[src/rtl/pipeline_control_if.sv]
// Control-unit bus between the pipelined datapath (master) and pipeline_control_unit (slave).
interface pipeline_control_if #(
    parameter int unsigned REG_ADDR_W = 5,
    parameter int unsigned ALU_OP_W   = 2
);
    logic                  id_valid;
    logic [6:0]            id_opcode;
    logic [REG_ADDR_W-1:0] id_rs1;
    logic [REG_ADDR_W-1:0] id_rs2;
    logic [REG_ADDR_W-1:0] id_rd;
    logic                  ex_flush;
    logic                  halt_req;

    logic                  stall;
    logic                  ex_alu_src;
    logic                  ex_mem_read;
    logic                  ex_mem_write;
    logic [ALU_OP_W-1:0]   ex_alu_op;
    logic                  mem_mem_read;
    logic                  mem_mem_write;
    logic                  wb_reg_write;
    logic                  wb_mem_to_reg;
    logic [REG_ADDR_W-1:0] wb_rd;
    logic [1:0]            forward_a;
    logic [1:0]            forward_b;
    logic                  halted;

    modport master (
        output id_valid, id_opcode, id_rs1, id_rs2, id_rd, ex_flush, halt_req,
        input  stall, ex_alu_src, ex_mem_read, ex_mem_write, ex_alu_op,
               mem_mem_read, mem_mem_write, wb_reg_write, wb_mem_to_reg, wb_rd,
               forward_a, forward_b, halted
    );

    modport slave (
        input  id_valid, id_opcode, id_rs1, id_rs2, id_rd, ex_flush, halt_req,
        output stall, ex_alu_src, ex_mem_read, ex_mem_write, ex_alu_op,
               mem_mem_read, mem_mem_write, wb_reg_write, wb_mem_to_reg, wb_rd,
               forward_a, forward_b, halted
    );
endinterface

[src/rtl/pipeline_control_unit.sv]
// Pipelined control: ID decode, ID/EX-EX/MEM-MEM/WB control registers, hazard stall, flush and ECALL halt.
// FORWARDING_EN defined: forwarding muxes plus load-use stall; undefined: interlock-only RAW stalls.
module pipeline_control_unit #(
    parameter int unsigned REG_ADDR_W = 5,
    parameter int unsigned ALU_OP_W   = 2
) (
    input  logic               clk,
    input  logic               reset,
    pipeline_control_if.slave  ctl
);
    localparam logic [6:0] OP_LOAD      = 7'b0000011;
    localparam logic [6:0] OP_STORE     = 7'b0100011;
    localparam logic [6:0] OP_ARITH     = 7'b0110011;
    localparam logic [6:0] OP_ARITH_IMM = 7'b0010011;
    localparam logic [6:0] OP_BRANCH    = 7'b1100011;
    localparam logic [6:0] OP_JAL       = 7'b1101111;
    localparam logic [6:0] OP_ECALL     = 7'b1110011;

    typedef struct packed {
        logic                  valid;
        logic                  alu_src;
        logic                  mem_read;
        logic                  mem_write;
        logic                  reg_write;
        logic                  mem_to_reg;
        logic                  halt;
        logic [ALU_OP_W-1:0]   alu_op;
        logic [REG_ADDR_W-1:0] rd;
    } id_ex_t;

    typedef struct packed {
        logic                  valid;
        logic                  mem_read;
        logic                  mem_write;
        logic                  reg_write;
        logic                  mem_to_reg;
        logic                  halt;
        logic [REG_ADDR_W-1:0] rd;
    } ex_mem_t;

    typedef struct packed {
        logic                  valid;
        logic                  reg_write;
        logic                  mem_to_reg;
        logic                  halt;
        logic [REG_ADDR_W-1:0] rd;
    } mem_wb_t;

    id_ex_t  id_ex;
    ex_mem_t ex_mem;
    mem_wb_t mem_wb;
    id_ex_t  dec;
    logic    halt_pending;
    logic    halted;
    logic    hazard;
    logic    stall_c;
    logic    issue;

    logic is_load, is_store, is_arith, is_arith_imm, is_branch, is_jal, is_ecall;
    logic uses_rs1, uses_rs2;

    assign is_load      = (ctl.id_opcode == OP_LOAD);
    assign is_store     = (ctl.id_opcode == OP_STORE);
    assign is_arith     = (ctl.id_opcode == OP_ARITH);
    assign is_arith_imm = (ctl.id_opcode == OP_ARITH_IMM);
    assign is_branch    = (ctl.id_opcode == OP_BRANCH);
    assign is_jal       = (ctl.id_opcode == OP_JAL);
    assign is_ecall     = (ctl.id_opcode == OP_ECALL);
    assign uses_rs1     = !is_jal && !is_ecall;
    assign uses_rs2     = is_arith || is_store || is_branch;

    // ID-stage decode into the ID/EX payload
    always_comb begin
        dec            = '0;
        dec.valid      = 1'b1;
        dec.mem_read   = is_load;
        dec.mem_to_reg = is_load;
        dec.mem_write  = is_store;
        dec.alu_src    = !(is_arith || is_branch);
        dec.reg_write  = !(is_store || is_branch || is_ecall) && (ctl.id_rd != '0);
        dec.halt       = is_ecall && ctl.halt_req;
        dec.rd         = ctl.id_rd;
        if (is_branch)
            dec.alu_op = ALU_OP_W'(2'b01);
        else if (is_arith || is_arith_imm)
            dec.alu_op = ALU_OP_W'(2'b10);
    end

`ifdef FORWARDING_EN
    logic [REG_ADDR_W-1:0] ex_rs1;
    logic [REG_ADDR_W-1:0] ex_rs2;
    logic [1:0]            fwd_a;
    logic [1:0]            fwd_b;

    // Only a load still in EX cannot be forwarded in time
    always_comb begin
        hazard = 1'b0;
        if (ctl.id_valid && id_ex.valid && id_ex.mem_read && (id_ex.rd != '0) &&
            ((uses_rs1 && (id_ex.rd == ctl.id_rs1)) || (uses_rs2 && (id_ex.rd == ctl.id_rs2))))
            hazard = 1'b1;
    end

    // EX/MEM result is younger, so it wins over MEM/WB
    always_comb begin
        fwd_a = 2'b00;
        fwd_b = 2'b00;
        if (id_ex.valid) begin
            if (ex_mem.valid && ex_mem.reg_write && (ex_mem.rd != '0) && (ex_mem.rd == ex_rs1))
                fwd_a = 2'b10;
            else if (mem_wb.valid && mem_wb.reg_write && (mem_wb.rd != '0) && (mem_wb.rd == ex_rs1))
                fwd_a = 2'b01;
            if (ex_mem.valid && ex_mem.reg_write && (ex_mem.rd != '0) && (ex_mem.rd == ex_rs2))
                fwd_b = 2'b10;
            else if (mem_wb.valid && mem_wb.reg_write && (mem_wb.rd != '0) && (mem_wb.rd == ex_rs2))
                fwd_b = 2'b01;
        end
    end

    assign ctl.forward_a = fwd_a;
    assign ctl.forward_b = fwd_b;
`else
    // Interlock: wait until the producer reaches MEM/WB (regfile writes before it reads)
    always_comb begin
        hazard = 1'b0;
        if (ctl.id_valid) begin
            if (uses_rs1 && (ctl.id_rs1 != '0) &&
                ((id_ex.valid && id_ex.reg_write && (id_ex.rd == ctl.id_rs1)) ||
                 (ex_mem.valid && ex_mem.reg_write && (ex_mem.rd == ctl.id_rs1))))
                hazard = 1'b1;
            if (uses_rs2 && (ctl.id_rs2 != '0) &&
                ((id_ex.valid && id_ex.reg_write && (id_ex.rd == ctl.id_rs2)) ||
                 (ex_mem.valid && ex_mem.reg_write && (ex_mem.rd == ctl.id_rs2))))
                hazard = 1'b1;
        end
    end

    assign ctl.forward_a = 2'b00;
    assign ctl.forward_b = 2'b00;
`endif

    // A flush discards the ID instruction, so holding it would be pointless
    assign stall_c = !ctl.ex_flush && (hazard || halt_pending);
    assign issue   = ctl.id_valid && !stall_c && !ctl.ex_flush && !halt_pending && !halted;

    always_ff @(posedge clk) begin
        if (reset) begin
            id_ex        <= '0;
            ex_mem       <= '0;
            mem_wb       <= '0;
            halt_pending <= 1'b0;
            halted       <= 1'b0;
`ifdef FORWARDING_EN
            ex_rs1       <= '0;
            ex_rs2       <= '0;
`endif
        end else begin
            id_ex             <= issue ? dec : '0;
            ex_mem.valid      <= id_ex.valid;
            ex_mem.mem_read   <= id_ex.mem_read;
            ex_mem.mem_write  <= id_ex.mem_write;
            ex_mem.reg_write  <= id_ex.reg_write;
            ex_mem.mem_to_reg <= id_ex.mem_to_reg;
            ex_mem.halt       <= id_ex.halt;
            ex_mem.rd         <= id_ex.rd;
            mem_wb.valid      <= ex_mem.valid;
            mem_wb.reg_write  <= ex_mem.reg_write;
            mem_wb.mem_to_reg <= ex_mem.mem_to_reg;
            mem_wb.halt       <= ex_mem.halt;
            mem_wb.rd         <= ex_mem.rd;
            if (issue && dec.halt)
                halt_pending <= 1'b1;
            if (mem_wb.valid && mem_wb.halt)
                halted <= 1'b1;
`ifdef FORWARDING_EN
            ex_rs1 <= (issue && uses_rs1) ? ctl.id_rs1 : '0;
            ex_rs2 <= (issue && uses_rs2) ? ctl.id_rs2 : '0;
`endif
        end
    end

    assign ctl.stall         = stall_c;
    assign ctl.ex_alu_src    = id_ex.valid && id_ex.alu_src;
    assign ctl.ex_mem_read   = id_ex.valid && id_ex.mem_read;
    assign ctl.ex_mem_write  = id_ex.valid && id_ex.mem_write;
    assign ctl.ex_alu_op     = id_ex.valid ? id_ex.alu_op : '0;
    assign ctl.mem_mem_read  = ex_mem.valid && ex_mem.mem_read;
    assign ctl.mem_mem_write = ex_mem.valid && ex_mem.mem_write;
    assign ctl.wb_reg_write  = mem_wb.valid && mem_wb.reg_write;
    assign ctl.wb_mem_to_reg = mem_wb.valid && mem_wb.mem_to_reg;
    assign ctl.wb_rd         = mem_wb.valid ? mem_wb.rd : '0;
    assign ctl.halted        = halted;

endmodule

[src/flat_wrapper.sv]
// flat-port wrapper written by rule: the top's interface ports become plain ports
module pipeline_control_unit_flat 
#(
    parameter int unsigned REG_ADDR_W = 5,
    parameter int unsigned ALU_OP_W   = 2
)
  (clk, reset, ctl_id_valid, ctl_id_opcode, ctl_id_rs1, ctl_id_rs2, ctl_id_rd, ctl_ex_flush, ctl_halt_req, ctl_stall, ctl_ex_alu_src, ctl_ex_mem_read, ctl_ex_mem_write, ctl_ex_alu_op, ctl_mem_mem_read, ctl_mem_mem_write, ctl_wb_reg_write, ctl_wb_mem_to_reg, ctl_wb_rd, ctl_forward_a, ctl_forward_b, ctl_halted);
  pipeline_control_if #(.REG_ADDR_W(REG_ADDR_W), .ALU_OP_W(ALU_OP_W)) ctl_i ();
  input  logic clk;
  input  logic reset;
  input wire logic [$bits(ctl_i.id_valid)-1:0] ctl_id_valid;
  input wire logic [$bits(ctl_i.id_opcode)-1:0] ctl_id_opcode;
  input wire logic [$bits(ctl_i.id_rs1)-1:0] ctl_id_rs1;
  input wire logic [$bits(ctl_i.id_rs2)-1:0] ctl_id_rs2;
  input wire logic [$bits(ctl_i.id_rd)-1:0] ctl_id_rd;
  input wire logic [$bits(ctl_i.ex_flush)-1:0] ctl_ex_flush;
  input wire logic [$bits(ctl_i.halt_req)-1:0] ctl_halt_req;
  output wire logic [$bits(ctl_i.stall)-1:0] ctl_stall;
  output wire logic [$bits(ctl_i.ex_alu_src)-1:0] ctl_ex_alu_src;
  output wire logic [$bits(ctl_i.ex_mem_read)-1:0] ctl_ex_mem_read;
  output wire logic [$bits(ctl_i.ex_mem_write)-1:0] ctl_ex_mem_write;
  output wire logic [$bits(ctl_i.ex_alu_op)-1:0] ctl_ex_alu_op;
  output wire logic [$bits(ctl_i.mem_mem_read)-1:0] ctl_mem_mem_read;
  output wire logic [$bits(ctl_i.mem_mem_write)-1:0] ctl_mem_mem_write;
  output wire logic [$bits(ctl_i.wb_reg_write)-1:0] ctl_wb_reg_write;
  output wire logic [$bits(ctl_i.wb_mem_to_reg)-1:0] ctl_wb_mem_to_reg;
  output wire logic [$bits(ctl_i.wb_rd)-1:0] ctl_wb_rd;
  output wire logic [$bits(ctl_i.forward_a)-1:0] ctl_forward_a;
  output wire logic [$bits(ctl_i.forward_b)-1:0] ctl_forward_b;
  output wire logic [$bits(ctl_i.halted)-1:0] ctl_halted;
  assign ctl_i.id_valid = ctl_id_valid;
  assign ctl_i.id_opcode = ctl_id_opcode;
  assign ctl_i.id_rs1 = ctl_id_rs1;
  assign ctl_i.id_rs2 = ctl_id_rs2;
  assign ctl_i.id_rd = ctl_id_rd;
  assign ctl_i.ex_flush = ctl_ex_flush;
  assign ctl_i.halt_req = ctl_halt_req;
  assign ctl_stall = ctl_i.stall;
  assign ctl_ex_alu_src = ctl_i.ex_alu_src;
  assign ctl_ex_mem_read = ctl_i.ex_mem_read;
  assign ctl_ex_mem_write = ctl_i.ex_mem_write;
  assign ctl_ex_alu_op = ctl_i.ex_alu_op;
  assign ctl_mem_mem_read = ctl_i.mem_mem_read;
  assign ctl_mem_mem_write = ctl_i.mem_mem_write;
  assign ctl_wb_reg_write = ctl_i.wb_reg_write;
  assign ctl_wb_mem_to_reg = ctl_i.wb_mem_to_reg;
  assign ctl_wb_rd = ctl_i.wb_rd;
  assign ctl_forward_a = ctl_i.forward_a;
  assign ctl_forward_b = ctl_i.forward_b;
  assign ctl_halted = ctl_i.halted;
  pipeline_control_unit #(.REG_ADDR_W(REG_ADDR_W), .ALU_OP_W(ALU_OP_W)) u_core (.clk(clk), .reset(reset), .ctl(ctl_i));
endmodule
[config.mk]
export PLATFORM = ihp-sg13g2
export DESIGN_NAME = pipeline_control_unit_flat
export DESIGN_NICKNAME = d
export VERILOG_FILES = /design/src/rtl/pipeline_control_if.sv /design/src/rtl/pipeline_control_unit.sv /design/src/flat_wrapper.sv
export SDC_FILE = /design/constraint.sdc
export NUM_CORES = 1
export LEC_CHECK = 0
export ABC_AREA = 1
export BUFFER_PORTS_ARGS = -buffer_cell sg13g2_buf_2
export CORE_MARGIN = 20
export CORE_UTILIZATION = 50
export DETAILED_ROUTE_END_ITERATION = 6
export GPL_TIMING_DRIVEN = 0
export PLACE_DENSITY = 0.76
export SYNTH_ARGS = -nofsm -noshare
export SYNTH_HDL_FRONTEND = slang
export SYNTH_SLANG_ARGS = --single-unit
export TNS_END_PERCENT = 50
[constraint.sdc]
create_clock -name clk -period 1.88 [get_ports clk]
set_clock_uncertainty 0.05 [all_clocks]
set_input_delay 0.282 -clock clk [delete_from_list [all_inputs] [get_ports clk]]
set_output_delay 0.282 -clock clk [all_outputs]
set_load 0.005 [all_outputs]
==> results list, run 1 <==
* Count of clock tree sinks: 34
* Wire length after detailed routing: 5079 um
- Clock root buffer master: buf_4
- Cell count of the worst hold path: 2
* Source of the worst register-to-register timing path: u_core.id_ex[13]
* Worst min-delay path endpoint: u_core.id_ex[4]
* Global-route wire length before repair: 8186 um
- Final count of pins violating max slew: 0
- After clock tree synthesis, the flow added hold-fix buffers numbering 0.
- Maximum fanout along the worst path: 7
- At the worst endpoint, the required time is 1.55 ns.
* Total area of sequential cells: 1666 um2
* Worst reg-to-reg setup slack: 0.44 ns
- The number of global-route vias before repair is 1,423.
* Die Y-Extent: 119.5 um
- The worst pin sits at a relative slew slack of 0.9060.
* Multiplexer area fraction after synthesis: 0
- For this run, the top clock speed supported by timing is 651.9 MHz.
- Hold Vio Cnt, Final: 0
- Leak Pwr: 0.1405 uW
- Netlist cell types: 22
- Entering global routing, the biggest net connects 9 pins.
- The largest total area in the synthesized netlist belongs to dfrbpq_1.
- Critical setup path kind: flip-flop to primary output
- Slowest cell on the critical path: dfrbpq_1
- Setup repair after global routing left no endpoint under its margin.
- Clock tree from TritonCTS: done
- Fraction of synthesized cell area in xor and xnor cells: 0.05057
- Most prevalent standard cell on the critical path: nand2_1
- Seq cells post-synth: 34
- In this run the power density over the cells is 358.6 nW/um2.
* Leading cell types by total area after synthesis: dfrbpq_1 53%, nand2_1 10%, inv_1 5.9%
* Kind of end point of the critical path: primary output
- Synth warn: 1
* Category of cells accounting for the largest share of critical-path delay: simple AND/OR/NAND/NOR gates
- Row Count: 20
* HPWL reported at the end of detailed placement: 4155 um
- The first TritonRoute pass finished after 4 iterations.
- Largest family of logic cells by synthesized area: simple AND/OR/NAND/NOR gates
- The worst path needs 1.534 ns of the cycle, external delays included.
- Buffers added to address setup during post-CTS repair amount to 0.
- The worst hold path begins at ctl_id_rd[4].
* Clock latency at the later pin of the worst-skew pair: 0.22 ns
* Capture instance of the worst register-to-register path: u_core.id_ex[13]
- Core area: 5988 um2
- Traced cell by cell, the critical path runs through nand2_1 > nor2_1 > nand2_1 > nor2_1 > nand2_1 > nand2_1 > nand3_1 > nand2_1 > nand2_2 > a21oi_1 > buf_2.
- Across the run, the number of max-cap violations was 0.
- 47 I/O pins were placed.
* Crit start category: flip-flop
- The cell count after synthesis came out at 217.
* Weighted congestion at the end of routability-driven global placement: 0.5297
- Area of the die: 14,270 um2
* Width of the die: 119.5 um
- Worst-Margin Slew: 0.2356 ns
- Max-fanout violation count: 0
- The tightest min-delay check is of the primary input to flip-flop type.
* Post-route fraction of the period consumed by the critical path: 0.8160
* Data arrival, critical path: 1.20 ns
- Filler Cell Count: 325
* Number of buffer cells added on primary ports: 42
* Worst Reg-to-Reg Cells: 13
- Synth top area share: 0.5276
* Final-layout worst hold slack: 0.1651 ns
- Of the total synthesized cell area, the portion taken by AND, OR, NAND and NOR gates is 0.3155.
* Clock transition at the register clock pins on the worst setup and hold paths after CTS: 0.04 ns
- Compared with the post-synthesis result, the final layout area differs by 26.21%.
* Result of the run: finished clean
* IR drop worst, VDD: 2.422 mV
- Tap cell count: 0
* Average footprint of a synthesized cell: 14.55 um2
- Setup violations, final: 0
- Count of cells resized by post-cts repair: 0
- In the routed layout, each cell is associated on average with a via count of 4.351.
- The routed layout has 1,362 vias.
- The H-tree was split into 3 levels.
- In this run the deepest clock path goes through 2 buffers.
- Once placement completed, the tool counted placed cells totaling 298.
* Remaining antenna violation count after routing: 0
* Number of DRC markers in iteration 0: 47
- In the global route stage, overall resource usage came out at 0.05405.
- For this run, the slowest stage of the critical path takes 0.24 ns.
- Fin Setup TNS: 0 ns
* Final core occ: 0.6655
- Together, buffers and inverters on the worst path number 1.
- Fin nets: 336
* Initial antenna violation count: 0
* Starting density of the core: 0.5273
* Netlist Area Pre-Place: 3157 um2
- Share of final-layout standard cells stronger than drive strength 1: 0.2141
- Clock tree synthesis inserted a total of 9 buffers.
- Count of placed standard cells in the final layout, fillers left out: 313
* DRC viols: 0
- Summing internal, switching and leakage power gives 1429 uW.
* Area of the multi-input gates: 1219 um2
- The number of antenna diodes in the final layout is 0.
- Part of the Yosys area used for sequential elements: 0.5276
* Compound-cell area share of the yosys netlist: 0.02011
- Post-DR wirelength/cell: 16.23 um
* Gr ovfl total: 0
logic make-up (layout without fill, tap and decap cells):
logic type | after synthesis | count (layout)
DFF | 34 | 34
other | 2 | 38
AOI/OAI and AO/OA | 7 | 7
buffers and inverters | 43 | 103
and+or+nand+nor | 120 | 120
xor gates and xnor gates | 11 | 11
report_power, final:
| group | internal (uW) | total, uW | switching (uW) |
|---|---|---|---|
| Combinational | 36.1 | 81.2 | 45.1 |
| Sequential | 989 | 993 | 4.02 |
| Clock | 185 | 355 | 170 |
routing by layer:
layer,GRT usage,routed length [um]
Metal5,0,0
Metal4,0,67
Metal3,0.08502,2136
Metal2,0.1380,2876
through the flow:
stage | setup slack [ns] | area [um2]
floorplan | 0.6599 | 3418
global placement | 0.4364 | 3799
detailed placement | 0.2431 | 3821
CTS | 0.3266 | 3984
global route | 0.1829 | 3984
finish | 0.3460 | 3984
worst reg2reg max path, delay by kind of cell (launching register included):
kind          cells  stage delay, ns
buf+inv           3            0.38
flops             1            0.24
simple gates     10            0.66
cell usage in the layout (no fill, tap or decap), types with 5 or more instances in the layout:
cell      count
buf_1         9
nor3_1        5
nand3_1       8
nand2_1      45
tiehi        34
nor2_1       25
inv_1        40
xnor2_1       7
nor2_2        9
buf_2        42
dfrbpq_1     34
nor2b_1      16
buf_4        10
cells in the mapped netlist:
library cell / instances
nor2b_2: 1
buf_1: 6
nand2_2: 3
nand3_1: 8
buf_4: 1
inv_2: 2
nand2b_1: 3
nor2_2: 9
nor2_1: 25
nand4_1: 2
tiehi: 1
xnor2_1: 7
xor2_1: 4
a21oi_1: 4
dfrbpq_1: 34
tielo: 1
nor3_1: 5
nand2_1: 45
nor2b_1: 16
inv_1: 34
nor4_1: 3
o21ai_1: 3
worst max-delay path by stage:
| stage | startpoint | endpoint | slack (ns) | depth (start not counted) |
|---|---|---|---|---|
| after floorplan | ctl_id_opcode[2] | u_core.id_ex[11] | 0.66 | 12 |
| after global placement | ctl_id_opcode[2] | ctl_stall | 0.44 | 11 |
| after detailed placement | ctl_id_opcode[2] | u_core.id_ex[11] | 0.24 | 13 |
| after CTS | u_core.id_ex[13] | ctl_stall | 0.33 | 11 |
| after global routing | u_core.id_ex[13] | ctl_stall | 0.18 | 11 |
| final | u_core.id_ex[13] | ctl_stall | 0.35 | 11 |
final cells by class:
type	instances	area share
clock inverters	6	0.008197
tie cells	38	0.06922
inverters	36	0.05009
clock buffers	9	0.03279
multi-input cells	138	0.3060
repair buffers	45	0.1011
flip-flops and latches	34	0.4180
plain buffers	7	0.01457
sequential cells by signal, summed over array words and instances (netlist names):
| name | flops |
|---|---|
| u_core.halt_pending | 1 |
| u_core.ex_mem | 10 |
| u_core.mem_wb | 9 |
| u_core.id_ex | 13 |
| u_core.ctl.halted | 1 |
No activity file was read; power rests on OpenSTA's default activity.
==> inputs of run 2 (changes only) <==
- clock period: 1.88 -> 1.52 ns (I/O delays scaled with it)
==> run 2 against run 1 <==
Effect of this change: worst setup slack got worse by 0.21 ns; routed wire length increased by 0.87%; critical endpoint unchanged; sequential power increased by 24%; first-iteration DRC count increased by 15%.
==> results list, run 2 (synthesis gave the netlist of run 1 again) <==
- Result of the run: finished clean
- Critical setup path kind: flip-flop to primary output
- More flip-flops sit in one register than any other, and that register is u_core.id_ex.
- Total net switching power: 271.9 uW
- Min cycle time layout: 1.383 ns
* Die Y-Extent: 119.5 um
- Post-route fraction of the period consumed by the critical path: 0.9099
- Combinational power share: 0.058
* Area of the die: 14,270 um2
* Power share of the clock group: 0.248
* Number of DRC markers in iteration 0: 54
* Weighted congestion at the end of routability-driven global placement: 0.5297
- In this run the power density over the cells is 440.3 nW/um2.
- Remaining antenna violation count after routing: 0
- Clock-pin slew was measured on the worst setup and hold paths at 0.04 ns.
* Initial antenna violation count: 0
- The register with the most flip-flops in the layout has 13 of them.
- In the routed design, unresolved DRC markers number 0.
* Count of placed standard cells in the final layout, fillers left out: 314
- Including well taps, the total number of placed cells is 298.
- Number of buffers created by CTS: 9
- In this run the tightest slew margin relative to its limit is 0.9284.
* Largest regs: u_core.id_ex: 13 flops, u_core.ex_mem: 10 flops, u_core.mem_wb: 9 flops
- Port buffering added 42 buffers.
- After detailed routing, the Metal3 layer carries 2159 um of wire.
- Count of boundary I/O pins: 47
- The internal power of the cells totals 1497 uW.
- Clock root buffer master: buf_4
- In this run the worst hold path is classified as primary input to flip-flop.
- CTS Buffer Depth: 2
- Pwr Total: 1770 uW
* Leading cell type in the layout, fill and taps excluded: buf_2
- Count of clock tree sinks: 34
- The floorplan has 20 rows.
- Max-cap violations in this run came to 0.
- Crit start category: flip-flop
- The number of antenna diodes in the final layout is 0.
- The first global-routing pass estimated 8186 um of wire.
* Relative contribution of sequential cells to total power: 0.694
* Worst reg-to-reg setup slack: 0.24 ns
- The H-tree generated during clock tree synthesis spans 3 levels.
* Tap cell count: 0
- The worst setup path is captured at a primary output.
* Fmax: 723.0 MHz
- VDD sags by at most 3.000 mV.
* Max-fanout violation count: 0
* Post-cts hold buffer count: 0
- Clock tree from TritonCTS: done
* Area added between synthesis and finish: 27.30%
* Starting density of the core: 0.5273
- Metal4 Routed Length: 58 um
- Post-DR wirelength/cell: 16.32 um
- The HPWL after detailed placement is 4155 um.
- Total iterations of the first detailed-routing run: 4
* Hold Vio Cnt, Final: 0
* Leak Pwr: 0.1393 uW
* Width of the die: 119.5 um
- Setup violations remaining at the end of the flow were counted as 0.
- Data on the critical path is required at its endpoint by 1.24 ns.
- The number of pins with negative max-slew slack in the final report was 0.
- WL Metal2: 2905 um
- In the layout the commonest cells are 43 x buf_2, 42 x nand2_1, 38 x inv_1.
- Maximum fanout along the worst path: 3
- At the later pin of the worst-skew pair, clock insertion delay measures 0.22 ns.
- For the pin with the worst max-slew slack, the measured transition is 0.1795 ns.
- The core region is 5988 um2.
- Setup repair after global routing left no endpoint under its margin.
- Entering global routing, the biggest net connects 9 pins.
- Wire length after detailed routing: 5123 um
* Number of global-route vias before repair: 1,423
- For this run, the total global-route usage over all layers was measured as 0.05405.
- Via count: 1,376
* Data arrival, critical path: 1.11 ns
- Share of final-layout standard cells stronger than drive strength 1: 0.2452
* Fin nets: 337
- Using the TritonRoute via totals, the vias-per-cell ratio works out to 4.382.
- Of the total power, the share spent switching nets is 0.1537.
- Global routing finished with a remaining overflow of 0.
==> run 2: per-stage QoR <==
stage / area, um2 / hold WS [ns] / TNS, ns / setup WS (ns) / util
finish: 4019 / 0.1113 / 0 / 0.1369 / 0.6712
global route: 4019 / 0.09593 / 0 / 0.01016 / 0.6712
CTS: 3984 / 0.1026 / 0 / 0.02059 / 0.6655
detailed placement: 3821 / 0.1997 / -0.4783 / -0.06291 / 0.6382
global placement: 3799 / 0.1984 / 0 / 0.1393 / 0.6345
floorplan: 3418 / 0.1964 / 0 / 0.3539 / -
==> run 2: area by class of cell <==
type | count | area [um2]
buffer | 7 | 58.06
timing repair buffer | 46 | 411.9
fill | 324 | 1969
tie | 38 | 275.8
clock inverter | 6 | 32.66
sequential | 34 | 1671
multi-input combinational | 138 | 1236
inverter | 36 | 203.2
clock buffer | 9 | 130.6
==> run 2: path summary, 6_finish.rpt <==
| kind | startpoint | to | depth (start not counted) |
|---|---|---|---|
| max | u_core.id_ex[2] | ctl_stall | 10 |
| min | ctl_id_rd[4] | u_core.id_ex[4] | 2 |
| min reg2reg | u_core.ex_mem[5] | u_core.mem_wb[5] | 1 |
| max reg2reg | u_core.id_ex[2] | u_core.id_ex[13] | 12 |
==> run 2: critical path, stage by stage (launching register included) <==
cell and delay (ns):
dfrbpq_1 0.22, xnor2_1 0.11, nand2_1 0.07, nor2_1 0.06
nand2_1 0.05, nand2_1 0.04, nand3_1 0.07, nand2_1 0.06
nand2_2 0.07, a21oi_2 0.07, buf_2 0.08
==> run 2: power by group through the flow <==
stage	Combinational, uW	Sequential [uW]	Clock [uW]
floorplan	56.4	1240	0
global placement	96.1	1240	0
detailed placement	98.8	1240	0
CTS	99.2	1230	453
global route	115	1230	494
finish	102	1230	438
==> run 2: what timing repair did <==
action,CTS,global route
setup buffers,0,1
setup endpoints to repair,0,9
gates resized for setup,0,10
==> run 2: routing by layer <==
metal,vias to the layer above,global-route usage,part of all wire
Metal3,16,0.08502,0.42
Metal4,0,0,0.011
Metal5,-,0,0
Metal2,538,0.1380,0.57
Metal1,822,-,-
==> inputs of run 3 (changes only) <==
- ABC_AREA: 1 -> not set
- PLACE_DENSITY: 0.76 -> 0.77
==> run 3 against run 2 <==
Effect of this change: via count decreased by 5.4%; sequential cell count is the same; first-iteration DRC count increased by 3.7%; global-route usage is 0.20 points higher; power up 0.57%; core utilization is 3.5 points higher; combinational power about the same; critical endpoint unchanged; clock power up 2%; register-to-register slack worse by 0.11 ns.
==> results list, run 3 <==
- The slowest stage of the critical path is the dfrbpq_1 cell.
* Capture instance of the worst register-to-register path: u_core.id_ex[6]
- Maximum number of pins on one net before global-route repair: 9
- Min cycle time layout: 1.440 ns
- Count of boundary I/O pins: 47
- Area of the multi-input gates: 1245 um2
- In this run the power density over the cells is 451.4 nW/um2.
- Setup violations, final: 0
* Weighted congestion at the end of routability-driven global placement: 0.5486
* Primary flip-flop cell chosen by synthesis mapping: dfrbpq_1
* Total net switching power: 280.0 uW
- The final hold violation count came to 0.
* Setup slack at placement: 0.1129 ns
* Number of buffer cells added on primary ports: 41
* Count of buffer and inverter cells on the critical path: 1
- Via density per instance: 4.840
* Destination of the critical timing path: ctl_stall
- Seq cells post-synth: 34
* Final cell area excluding filler cells: 3943 um2
- CP Launch Point: u_core.ex_mem[0]
- The sequential cells in the finished layout cover a total of 1667 um2.
- After the first detailed-routing iteration, the DRC count stood at 56.
- Internal Dissipation: 1500 uW
- Maximum fanout along the worst path: 3
- The clock tree synthesis step divided the H-tree into 3 levels.
- Most frequent cell after synthesis: dfrbpq_1
- Wire length after detailed routing: 5397 um
* Clock tree from TritonCTS: done
* Average footprint of a synthesized cell: 18.07 um2
- Starting density of the core: 0.5468
* Smallest setup slack after layout: 0.07951 ns
- Gate count after technology mapping: 169
- Via count: 1,302
* Core area: 5585 um2
- Clock latency at the later pin of the worst-skew pair: 0.22 ns
- Filler Cell Count: 266
* Max-capacitance violation count: 0
- Relative to the synthesized area, the layout overhead comes to 29.11%.
- The worst setup path is captured at a primary output.
* Largest regs: u_core.id_ex: 13 flops, u_core.ex_mem: 10 flops, u_core.mem_wb: 9 flops
- IR drop worst, VDD: 4.315 mV
* Synth top area share: 0.5455
- The clock drives 34 sinks.
* Width of the die: 118.2 um
- Dividing the detail-routed wire length by the instance count gives 20.06 um.
- Initial antenna violation count: 0
- The setup path with the least slack is of type flip-flop to primary output.
* CTS Buffer Depth: 2
* Share of final-layout standard cells stronger than drive strength 1: 0.2230
- Total iterations of the first detailed-routing run: 4
- The number of hold buffers added after CTS was 0.
* Global-route wire length before repair: 8416 um
* Critical path, cell by cell: xor2_1 > nor4_1 > a22oi_1 > nor4_2 > or3_1 > buf_2
- Type of the most critical hold path: primary input to flip-flop
- The floorplan has 19 rows.
- Max FFs per register: 13
- Counting buffers and inverters, the worst setup path is 6 cells deep.
- Area post-placement: 3730 um2
- The finished layout holds 269 standard cells, fillers aside.
- Worst-Margin Slew: 0.1940 ns
- The detail route stage leaves a number of antenna-violating nets equal to 0.
* Worst endpoint required time: 1.24 ns
- Gr ovfl total: 0
- In the routed design, unresolved DRC markers number 0.
- Net Sw Frac: 0.1573
* Diode insertion count for antenna repair: 0
- Synth warn: 1
* Cell taking the most area after synthesis: dfrbpq_1
- In this run, CTS created clock tree buffers numbering 9.
- HPWL reported at the end of detailed placement: 4318 um
- Area of the die: 13,960 um2
- Max-fanout violation count: 0
* Final core occ: 0.7060
- Leak Pwr: 0.1230 uW
- Of the total power, registers draw 0.691.
* Fin nets: 292
- Netlist Area Pre-Place: 3054 um2
- In this run the tightest slew margin relative to its limit is 0.9226.
* Commonest cells after routing, fill and taps aside: 41 x buf_2, 34 x tiehi, 33 x dfrbpq_1
- The die is 118.2 um tall.
- At the worst endpoint, the arrival time is 1.16 ns.
- Worst reg-to-reg setup slack: 0.13 ns
- For this run, the slowest stage of the critical path takes 0.20 ns.
* Worst Reg-to-Reg Cells: 8
- Final count of pins violating max slew: 0
- Cells after DPL: 252
* Result of the run: finished clean
* Number of global-route vias before repair: 1,323
- Source of the worst register-to-register timing path: u_core.ex_mem[0]
- Leading cell type in the layout, fill and taps excluded: buf_2
* Register with the most flip-flops: u_core.id_ex
- Synth cell count leaders: 34 x dfrbpq_1, 22 x nor2b_1, 20 x xor2_1
* Leading cell types by total area after synthesis: dfrbpq_1 55%, xor2_1 9.5%, nor4_1 6.8%
* Part of the Yosys area used for sequential elements: 0.5455
- Category of cells accounting for the largest share of critical-path delay: simple AND/OR/NAND/NOR gates
- Timing would allow up to 694.2 MHz.
- Combinational power share: 0.058
- The number of different library cells used by synthesis comes to 27.
* Tap cell count: 0
- In the global route stage, overall resource usage came out at 0.05606.
- Post-route fraction of the period consumed by the critical path: 0.9477
- After clock tree synthesis, the clock-pin slew on the worst setup and hold paths is 0.04 ns.
- STA classifies the critical path startpoint as a flip-flop.
- The share of total power dissipated in the clock network is 0.251.
* Clock root buffer master: buf_4
run 3: stage by stage:
step	hold WS (ns)	power, uW	setup TNS [ns]
floorplan	0.1964	1298	0
global placement	0.1984	1339	0
detailed placement	0.2003	1342	0
CTS	0.1075	1788	0
global route	0.09974	1842	-0.04167
finish	0.1135	1780	0
run 3: logic make-up after synthesis:
group | count (synthesis) | share of synthesized area
and+or+nand+nor | 85 | 0.2715
DFF | 34 | 0.5455
xor gates and xnor gates | 21 | 0.09983
buffers and inverters | 19 | 0.05288
AOI/OAI and AO/OA | 8 | 0.02551
other | 2 | 0.004754
run 3: layer usage:
metal / track usage / routed length (um)
Metal5: 0 / 0
Metal4: 0.001365 / 147
Metal3: 0.08440 / 2179
Metal2: 0.1468 / 3070
run 3: cell type report:
class,instances,area share
Buffer,10,0.02853
Clock inverter,6,0.008283
Inverter,9,0.01243
Tie cell,38,0.06995
Sequential cell,34,0.4229
Clock buffer,9,0.03313
Multi-Input combinational cell,114,0.3157
Timing Repair Buffer,49,0.1091
run 3: power groups by stage:
stage          logic [uW]  clock network [uW]  registers [uW]
2_1_floorplan        56.7                   0            1240
3_3_place_gp         95.5                   0            1240
3_5_place_dp         98.8                   0            1240
4_1_cts              99.1                 460            1230
5_1_grt               115                 498            1230
6_report              104                 446            1230
run 3: worst register-to-register path, stage delays in order (launching register included):
cell	delay (ns)
dfrbpq_1	0.20
xor2_1	0.11
nor4_1	0.18
a22oi_1	0.14
buf_1	0.10
nor3_2	0.13
buf_8	0.12
buf_1	0.15
nor4_1	0.08
run 3: repair_timing:
action	CTS	global route
setup endpoints to repair	0	1
setup buffers	0	2
resized for setup	0	4
run 3: worst min path at each step:
| stage | from | end | slack [ns] | cells past startpoint |
|---|---|---|---|---|
| detailed placement | u_core.ex_mem[5] | u_core.mem_wb[5] | 0.20 | 1 |
| finish | ctl_id_rd[2] | u_core.id_ex[2] | 0.11 | 3 |
| CTS | ctl_id_rd[2] | u_core.id_ex[2] | 0.11 | 3 |
| floorplan | u_core.id_ex[7] | u_core.ex_mem[5] | 0.20 | 1 |
| global placement | u_core.id_ex[7] | u_core.ex_mem[5] | 0.20 | 1 |
| global route | ctl_id_rd[2] | u_core.id_ex[2] | 0.1 | 3 |
